## config.mk

```make
export PLATFORM = ihp-sg13g2
export DESIGN_NAME = bram_stream_reader
export DESIGN_NICKNAME = d
export VERILOG_FILES = /design/src/rtl/bram_stream_reader.sv
export SDC_FILE = /design/constraint.sdc
export NUM_CORES = 1
export LEC_CHECK = 0
export BUFFER_PORTS_ARGS = -buffer_cell sg13g2_buf_2
export CORE_ASPECT_RATIO = 0.9
export CORE_UTILIZATION = 55
export CTS_CLUSTER_DIAMETER = 60
export DETAILED_ROUTE_END_ITERATION = 8
export PLACE_DENSITY = 0.78
export SLEW_MARGIN = 20
export SYNTH_ARGS = -nofsm -noshare
export SYNTH_HDL_FRONTEND = slang
export SYNTH_SLANG_ARGS = --single-unit
```

## constraint.sdc

```tcl
create_clock -name clk -period 1.4 [get_ports clk]
set_clock_uncertainty 0.05 [all_clocks]
set_input_delay 0.28 -clock clk [delete_from_list [all_inputs] [get_ports clk]]
set_output_delay 0.28 -clock clk [all_outputs]
set_load 0.03 [all_outputs]
```

## src/rtl/bram_stream_reader.sv

```systemverilog
// Streams a contiguous BRAM address range (up/down, wrapping) onto a valid/ready port.
// First word 3 cycles after start; one word/cycle sustained; 4-entry FIFO credits stop reads under backpressure.
module bram_stream_reader #(
  parameter int ADDR_WIDTH = 4,
  parameter int DATA_WIDTH = 8
) (
  input  logic                  clk,
  input  logic                  rst,
  input  logic                  start,
  input  logic [ADDR_WIDTH-1:0] start_addr,
  input  logic [ADDR_WIDTH:0]   length,
  input  logic                  descend,
  output logic                  busy,
  output logic                  done,
  output logic [ADDR_WIDTH-1:0] bram_addr,
  input  logic [DATA_WIDTH-1:0] bram_data,
  output logic                  out_valid,
  input  logic                  out_ready,
  output logic [DATA_WIDTH-1:0] out_data,
  output logic                  out_last
);

  localparam logic [1:0] IDLE  = 2'd0;
  localparam logic [1:0] READ  = 2'd1;
  localparam logic [1:0] DRAIN = 2'd2;

  localparam logic [ADDR_WIDTH:0]   ONE_R = 1;
  localparam logic [ADDR_WIDTH-1:0] ONE_A = 1;

  logic [1:0]            state;
  logic                  dir_down;
  logic [ADDR_WIDTH:0]   remaining;
  logic                  rd_vld;
  logic                  rd_last;
  logic [DATA_WIDTH:0]   fifo_mem [4];
  logic [1:0]            wr_ptr;
  logic [1:0]            rd_ptr;
  logic [2:0]            fifo_count;
  logic [3:0]            credit_used;
  logic                  issue;
  logic                  push;
  logic                  pop;
  logic                  drain_done;

  // A read in the data stage already owns a FIFO slot, so it counts against credit.
  assign credit_used = {1'b0, fifo_count} + {3'b000, rd_vld};
  assign issue       = (state == READ) && (remaining != '0) && (credit_used < 4'd4);
  assign push        = rd_vld;
  assign pop         = out_valid && out_ready;

  assign out_valid = (fifo_count != 3'd0);
  assign out_data  = out_valid ? fifo_mem[rd_ptr][DATA_WIDTH-1:0] : '0;
  assign out_last  = out_valid ? fifo_mem[rd_ptr][DATA_WIDTH] : 1'b0;

  assign drain_done = (state == DRAIN) && !rd_vld &&
                      ((fifo_count == 3'd0) || ((fifo_count == 3'd1) && pop));

  always_ff @(posedge clk) begin
    if (push) begin
      fifo_mem[wr_ptr] <= {rd_last, bram_data};
    end
  end

  always_ff @(posedge clk) begin
    if (rst) begin
      state      <= IDLE;
      dir_down   <= 1'b0;
      remaining  <= '0;
      busy       <= 1'b0;
      done       <= 1'b0;
      bram_addr  <= '0;
      rd_vld     <= 1'b0;
      rd_last    <= 1'b0;
      wr_ptr     <= 2'd0;
      rd_ptr     <= 2'd0;
      fifo_count <= 3'd0;
    end else begin
      done    <= 1'b0;
      rd_vld  <= issue;
      rd_last <= issue && (remaining == ONE_R);

      if (push) wr_ptr <= wr_ptr + 2'd1;
      if (pop)  rd_ptr <= rd_ptr + 2'd1;
      if (push && !pop)      fifo_count <= fifo_count + 3'd1;
      else if (!push && pop) fifo_count <= fifo_count - 3'd1;

      case (state)
        IDLE: begin
          if (start) begin
            dir_down  <= descend;
            bram_addr <= start_addr;
            remaining <= length;
            // An empty command has nothing to drain, so it completes straight away.
            if (length == '0) begin
              done <= 1'b1;
            end else begin
              busy  <= 1'b1;
              state <= READ;
            end
          end
        end
        READ: begin
          if (issue) begin
            remaining <= remaining - ONE_R;
            bram_addr <= dir_down ? bram_addr - ONE_A : bram_addr + ONE_A;
            if (remaining == ONE_R) state <= DRAIN;
          end
        end
        DRAIN: begin
          if (drain_done) begin
            done  <= 1'b1;
            busy  <= 1'b0;
            state <= IDLE;
          end
        end
        default: state <= IDLE;
      endcase
    end
  end

endmodule

```

==> flow_summary.json, run 1 <==
{
  "hpwlAfterDp_microns": 6750,
  "hp-class": "primary input to register",
  "grt_util_all_layers_pct": 7.17,
  "wl_metal2_microns": 5190,
  "layout_common_cells": "tiehi, dfrbpq_1, mux2_1",
  "grt_pass1_wl_microns": 14300,
  "syn-cell-area_sq_um": 5460,
  "cts_root_buf": "buf_4",
  "row_count": 24,
  "area_growth_pct": 25.0,
  "viasPerCell": 5.51,
  "drive_gt1_share_pct": 18.3,
  "n_antenna_cell": 0,
  "routed-wl-metal3_microns": 3990,
  "dieArea_sq_um": 18100,
  "synth.distinct_cells": 35,
  "wl_microns": 9270,
  "power.total_uw": 4900,
  "die_w_microns": 140,
  "grt_overflow": 0,
  "htree_levels": 4,
  "grt_start_max_net_pins": 17,
  "drv_fanout": 1,
  "outcome": "finished, violations left",
  "vdd_drop_max_mv": 9.33,
  "period_share_pct": 97.0,
  "drv_slew": 0,
  "metal4_length_microns": 84,
  "crit_top_cell": "buf_8",
  "yosys_warnings": 1,
  "synth_top_area_share_pct": 54.7,
  "cp-end-kind": "primary output",
  "vias": 2144,
  "path_buf_inv": 2,
  "setup_viol": 0,
  "tightest_slew_ns": 0.302,
  "final_antenna_net_count": 0,
  "fmax_mhz": 736,
  "drtIter0Drc": 107,
  "cp_top_family": "multiplexers",
  "taps": 0,
  "p_leak_uw": 0.213,
  "cp-start-kind": "register",
  "start_util_pct": 57.5,
  "clock_path_buffers": 2,
  "antenna_found_initial": 0,
  "crit_path_top_delay_cell": "mux4_1",
  "crit_fanout": 5,
  "slew_headroom_pct": 88.0,
  "cpPeakStageDelay_ns": 0.22,
  "io_buffers": 37,
  "mostFrequentLayoutCell": "tiehi",
  "yosysSeqAreaShare_pct": 54.7,
  "cp.arrival_ns": 1.03,
  "fin_tns_setup_ns": 0,
  "synthCells": 258,
  "grt_pass1_vias": 2294,
  "place.gp.congestion": 0.468,
  "cts_hold_buf": 0,
  "fin_crit_ns": 1.36,
  "synth-main-ff-cell": "dfrbpq_1",
  "maxCapViolCount": 0,
  "avgRoutedWirePerCell_microns": 23.8,
  "cts.sink_count": 61,
  "first_pass_iters": 4,
  "violations": "fanout limit",
  "yosys.area.top_type": "dfrbpq_1",
  "path_cells": "buf_8, mux4_1, and2_2, buf_8",
  "io_pins": 38,
  "cp_data_required_time_ns": 1.07,
  "die-height_microns": 130,
  "clkTransAtPathRegs_ns": 0.03,
  "hold_viol": 0,
  "tritoncts": "built",
  "cts_buffers": 17,
  "fin_nets": 410,
  "power.density_nw_per_um2": 718,
  "drc": 0,
  "rsz0062_at_grt": "true",
  "crit_type": "register to primary output",
  "ys_seq_elements": 61,
  "yosys-top-cells-area": "dfrbpq_1, mux2_1, mux4_1, a21oi_1, and2_1",
  "clkLatencyLatePin_ns": 0.32,
  "coreArea_sq_um": 9490,
  "avgSynthCellArea_sq_um": 21.2
}
## metal layers
| layer | global-route usage [%] | part of all wire [%] | vias to the layer above |
|---|---|---|---|
| Metal1 | - | - | 1170 |
| Metal2 | 17.8 | 56 | 954 |
| Metal3 | 11.7 | 43 | 20 |
| Metal4 | 0 | 0.91 | 0 |
| Metal5 | 0 | 0 | - |
## repair_timing
action / CTS / global route
pin swaps: 1 / 2
setup endpoints to repair: 10 / 9
setup buffers: 1 / 9
resized for setup: 11 / 16
## registers in the layout, indices dropped and copies added (netlist names), named ones only
name and flops:
remaining 5, rd_ptr 2, busy 1, fifo_count 3
rd_last 1, fifo_mem 36, bram_addr 4, wr_ptr 2
done 1, push 1, dir_down 1, state 2
## stage by stage
| stage | instance area, sq um | utilization [%] | hold WS, ns | setup WS (ns) | cells |
|---|---|---|---|---|---|
| floorplan | 5890 | - | 0.225 | 0.295 | 318 |
| global placement | 6200 | 65.3 | 0.244 | 0.232 | 359 |
| detailed placement | 6200 | 65.3 | 0.247 | 0.177 | 359 |
| CTS | 6670 | 70.3 | 0.0582 | -0.00572 | 380 |
| global route | 6820 | 71.9 | 0.0499 | -0.0227 | 389 |
| finish | 6820 | 71.9 | 0.0718 | 0.0415 | 389 |
## cell type report
type / instances / area [sq um]
Clock buffer: 17 / 392
Clock inverter: 3 / 16.3
Fill cell: 430 / 2670
Inverter: 8 / 43.5
Multi-Input combinational cell: 173 / 2250
Sequential cell: 61 / 3000
Tie cell: 61 / 443
Timing Repair Buffer: 66 / 686
## path summary, 6_finish.rpt
check	startpoint	endpoint	slack (ns)	cells after the start
min reg2reg	busy	busy	0.26	2
min	rst	fifo_count[2]	0.07	2
max reg2reg	push	fifo_mem[0][6]	0.17	5
max	register	out_last	0.04	4
## logic make-up (layout without fill, tap and decap cells)
logic type	count (synthesis)	in the layout	synth area share (%)
AOI/OAI and AO/OA	37	37	6.78
xor gates and xnor gates	7	7	1.86
buffers and inverters	23	94	4.02
DFF	61	61	54.7
muxes	47	47	18.9
other	1	61	0.133
and+or+nand+nor	82	82	13.6
## cell usage after synthesis (all sizes together) (2+ instances only)
cell type  number
nand2b          5
nor2           18
xor2            3
nor4            4
nor2b           8
nor3            9
inv             8
nand3           3
and2           15
a21oi          16
mux4            9
o21ai          14
a22oi           2
buf            15
or3             2
mux2           38
xnor2           4
nand2          13
a221oi          4
dfrbpq         61
## power by group
part	total, uW	internal [uW]	switching, uW
Clock	1350	864	485
Combinational	726	411	315
Sequential	2830	2710	116
Note: power is estimated with default switching activity, not from simulation.
==> inputs of run 2 (changes only) <==
Settings changed: CORE_MARGIN from default to 20.
==> flow_summary.json, run 2 (synthesis results as in run 1) <==
{
  "outcome": "finished, violations left",
  "violations": "fanout limit",
  "regMostFlops": "fifo_mem",
  "power_switching_uw": 924,
  "utilization_pct": 71.9,
  "avgRoutedWirePerCell_microns": 23.7,
  "die_w_microns": 145,
  "hp-class": "primary input to register",
  "drtIter0Drc": 131,
  "largest_reg_flops": 36,
  "postLayoutCellArea_sq_um": 6830,
  "fin_crit_ns": 1.37,
  "clockPowerShare_pct": 27.5,
  "cp.arrival_ns": 1.04,
  "worstRegToRegCells": 5,
  "tightest_slew_ns": 0.270,
  "placed_area_sq_um": 6220,
  "slew_headroom_pct": 89.2,
  "first_pass_iters": 4,
  "power.density_nw_per_um2": 721,
  "cts.sink_count": 61,
  "seqPwrFrac_pct": 57.3,
  "htree_levels": 4,
  "cp-end-kind": "primary output",
  "place.gp.congestion": 0.523,
  "setup_viol": 0,
  "io_pins": 38,
  "cp-start-kind": "register",
  "reg_top3": "fifo_mem: 36 flops, remaining: 5 flops, bram_addr: 4 flops",
  "die-height_microns": 135,
  "n_antenna_cell": 0,
  "taps": 0,
  "cpPeakStageDelay_ns": 0.25,
  "p_comb_share_pct": 15.2,
  "final_antenna_net_count": 0,
  "p_int_uw": 4000,
  "row_count": 24,
  "fmax_mhz": 727,
  "cts_buffers": 17,
  "cp_data_required_time_ns": 1.07,
  "crit_path_top_delay_cell": "or3_2",
  "clock_path_buffers": 2,
  "maxCapViolCount": 0,
  "vias": 2112,
  "grt_pass1_wl_microns": 14700,
  "antenna_found_initial": 0,
  "area_growth_pct": 25.1,
  "hpwlAfterDp_microns": 6750,
  "drc": 0,
  "clkTransAtPathRegs_ns": 0.03,
  "crit_fanout": 4,
  "clkLatencyLatePin_ns": 0.32,
  "cts_root_buf": "buf_4",
  "crit_type": "register to primary output",
  "vdd_drop_max_mv": 9.91,
  "mostFrequentLayoutCell": "tiehi",
  "rsz0062_at_grt": "true",
  "grt_start_max_net_pins": 17,
  "dieArea_sq_um": 19500,
  "viasPerCell": 5.46,
  "io_buffers": 37,
  "start_util_pct": 57.5,
  "period_share_pct": 98.2,
  "tritoncts": "built",
  "wl_microns": 9150,
  "coreArea_sq_um": 9490,
  "drive_gt1_share_pct": 19.6,
  "drv_fanout": 1,
  "drv_slew": 0,
  "layout_common_cells": "tiehi, dfrbpq_1, mux2_1",
  "grt_overflow": 0,
  "grt_util_all_layers_pct": 6.69,
  "place_ws_ns": 0.192,
  "path_cells": "or3_2, buf_8, and2_1, buf_4",
  "hold_viol": 0,
  "fin_nets": 408,
  "hold_depth": 2,
  "fin_tns_setup_ns": 0,
  "grt_pass1_vias": 2305,
  "setup_slack_ns": 0.0250,
  "swShare_pct": 18.8,
  "p_leak_uw": 0.213
}
[run 2: layout make-up]
cell class,count,area (sq um)
timing repair buffer,64,689
clock buffer,17,392
tie,61,443
inverter,8,43.5
clock inverter,3,16.3
sequential,61,3000
fill,419,2660
multi-input combinational,173,2250
[run 2: critical path: cells and delay by family, from the launching register on]
kind | cells | cell delay, ns
flops | 1 | 0.19
buf+inv | 2 | 0.21
simple gates | 2 | 0.33
[run 2: power groups by stage]
stage / registers (uW) / logic, uW / clock network, uW
floorplan: 2810 / 532 / 0
global placement: 2830 / 654 / 0
detailed placement: 2840 / 670 / 0
CTS: 2820 / 693 / 1370
global route: 2850 / 810 / 1450
finish: 2820 / 749 / 1350
[run 2: stage by stage]
stage               total power [uW]  std cells  hold slack [ns]
global route                    5100        387           0.0565
finish                          4920        387           0.0720
global placement                3490        357            0.238
floorplan                       3340        318            0.225
detailed placement              3510        357            0.242
CTS                             4890        380           0.0682
[run 2: final timing paths]
| check | end | slack, ns | from |
|---|---|---|---|
| worst min register to register | busy | 0.25 | busy |
| worst min-delay path | state[1] | 0.07 | rst |
| worst max register to register | remaining[0] | 0.17 | remaining[0] |
| worst max-delay path | out_last | 0.03 | fifo_count[1] |
[run 2: what timing repair did]
| item | CTS | global route |
|---|---|---|
| hold buffers | 0 | 0 |
| setup buffers | 3 | 7 |
| cloned | 0 | 0 |
| pin swaps | 1 | 1 |
| setup endpoints to repair | 10 | 9 |
| gates resized for setup | 8 | 15 |
[run 2: layer usage]
layer | wire length [microns] | GRT usage (%) | vias to the layer above
Metal4 | 78 | 0 | 0
Metal3 | 3910 | 10.4 | 21
Metal2 | 5170 | 17.3 | 927
Metal5 | 0 | 0 | -
Metal1 | - | - | 1164
==> inputs of run 3 (changes only) <==
Settings changed: ABC_AREA from default to 1, CTS_CLUSTER_SIZE from default to 6.
==> flow_summary.json, run 3 <==
{
  "outcome": "finished, violations left",
  "violations": "fanout limit, setup timing",
  "die-height_microns": 136,
  "largest_reg_flops": 36,
  "setup_slack_ns": -0.0167,
  "cp_data_required_time_ns": 1.07,
  "start_util_pct": 58.2,
  "period_share_pct": 101,
  "rsz0062_at_grt": "true",
  "final_antenna_net_count": 0,
  "clockPowerShare_pct": 21.9,
  "utilization_pct": 73.6,
  "tritoncts": "built",
  "avgSynthCellArea_sq_um": 14.9,
  "placed_area_sq_um": 6420,
  "vdd_drop_max_mv": 9.99,
  "grt_pass1_vias": 2733,
  "grt_pass1_wl_microns": 16500,
  "p_comb_share_pct": 29.5,
  "first_pass_iters": 4,
  "antenna_found_initial": 0,
  "tightest_slew_ns": 0.370,
  "avgRoutedWirePerCell_microns": 20.8,
  "setup_viol": 1,
  "clkLatencyLatePin_ns": 0.33,
  "fin_nets": 528,
  "yosys.area.top_type": "dfrbpq_1",
  "clock_path_buffers": 2,
  "postLayoutCellArea_sq_um": 7080,
  "synthCells": 377,
  "drv_slew": 0,
  "holdWs_ns": 0.0450,
  "drv_fanout": 1,
  "fmax_mhz": 706,
  "n_antenna_cell": 0,
  "fin_crit_ns": 1.42,
  "layout_common_cells": "nand2_1, tiehi, o21ai_1, dfrbpq_1, inv_1",
  "hpwlAfterDp_microns": 7800,
  "die_w_microns": 146,
  "slew_headroom_pct": 85.2,
  "cts_buffers": 17,
  "p_leak_uw": 0.200,
  "clkTransAtPathRegs_ns": 0.03,
  "wl_microns": 10600,
  "coreArea_sq_um": 9620,
  "yosysMostFrequentCell": "nand2_1",
  "power.density_nw_per_um2": 868,
  "vias": 2755,
  "maxCapViolCount": 0,
  "viasPerCell": 5.43,
  "grt_start_max_net_pins": 17,
  "place.gp.congestion": 0.481,
  "dieArea_sq_um": 19900,
  "hold_viol": 0,
  "hold_depth": 2,
  "taps": 0,
  "cp.arrival_ns": 1.09,
  "grt_overflow": 0,
  "seqPwrFrac_pct": 48.6,
  "power_switching_uw": 1650,
  "grt_util_all_layers_pct": 7.52,
  "crit_type": "register to primary output",
  "regMostFlops": "fifo_mem",
  "fin_tns_setup_ns": -0.0167,
  "yosysSeqAreaShare_pct": 53.4,
  "hp-class": "primary input to register",
  "yosys-top-cells-area": "dfrbpq_1, o21ai_1, nand2_1, a21oi_1, inv_1",
  "drtIter0Drc": 180,
  "synth-main-ff-cell": "dfrbpq_1",
  "ys_top_cells_by_count": "nand2_1, dfrbpq_1, o21ai_1",
  "area_growth_pct": 26.5,
  "cp-start-kind": "register",
  "row_count": 24,
  "dp_cells": 482,
  "drive_gt1_share_pct": 17.8,
  "cts_root_buf": "buf_4",
  "p_int_uw": 4490,
  "reg_top3": "fifo_mem: 36 flops, remaining: 5 flops, bram_addr: 4 flops",
  "io_pins": 38,
  "synth.distinct_cells": 26,
  "crit_fanout": 7,
  "htree_levels": 4,
  "syn-cell-area_sq_um": 5600,
  "nFillCells": 470,
  "cts.sink_count": 61,
  "synth_top_area_share_pct": 53.4,
  "io_buffers": 37,
  "cp-end-kind": "primary output",
  "fin_cells": 507,
  "worstRegToRegCells": 7,
  "drc": 0,
  "ys_seq_elements": 61,
  "yosys_warnings": 1,
  "swShare_pct": 26.9
}
==> run 3: layer usage <==
layer	vias to the layer above	track usage, %	wire, microns
Metal5	-	0	4
Metal4	2	0	209
Metal3	54	12.0	4650
Metal2	1222	19.1	5700
Metal1	1477	-	-
==> run 3: cells by family (layout without fill, tap and decap cells) <==
family,Yosys count,in the layout,synth area share [%]
other,1,61,0.130
DFF,61,61,53.4
and+or+nand+nor,148,148,21.7
xor gates and xnor gates,5,5,1.30
AOI/OAI and AO/OA,102,102,16.6
buffers and inverters,60,130,6.87
==> run 3: worst max-delay path: stages, from the launching register on <==
cell and delay, ns:
dfrbpq_2 0.20, inv_4 0.04, buf_8 0.08, buf_16 0.08, a21oi_2 0.07, o21ai_1 0.08
a21oi_1 0.09, buf_2 0.12
==> run 3: final cells by class <==
cell class              count  area [sq um]  share of cell area [%]
clock buffers              17           392                    5.53
clock inverters             3          16.3                   0.231
inverters                  46           276                    3.89
multi-input cells         255          2260                    31.8
flip-flops and latches     61          2990                    42.3
tie cells                  61           443                    6.25
repair buffers             64           708                    9.99
==> run 3: power by group through the flow <==
stage | clock (uW) | sequential, uW | combinational [uW]
2_1_floorplan | 0 | 2950 | 994
3_3_place_gp | 0 | 2990 | 1350
3_5_place_dp | 0 | 3000 | 1400
4_1_cts | 1360 | 2980 | 1610
5_1_grt | 1430 | 3020 | 1960
6_report | 1350 | 2990 | 1810
==> run 3: what timing repair did <==
action	4_1_cts	5_1_grt
pin swaps	3	9
hold buffers	0	0
resized for setup	21	18
setup buffers	3	2
setup endpoints to repair	9	10
==> run 3: stage by stage <==
step | total power, uW | setup WS [ns]
after floorplan | 3950 | 0.212
final | 6150 | -0.0167
after detailed placement | 4390 | 0.155
after CTS | 5960 | 0.00113
after global placement | 4350 | 0.171
after global routing | 6410 | -0.0765
==> run 3: worst paths after layout <==
| kind | from | endpoint | slack, ns |
|---|---|---|---|
| setup reg to reg | remaining[0] | remaining[1] | 0.17 |
| setup / recovery | register | out_data[7] | -0.02 |
| hold / removal | rst | register | 0.05 |
| hold reg to reg | fifo_mem[0][1] | fifo_mem[0][1] | 0.24 |
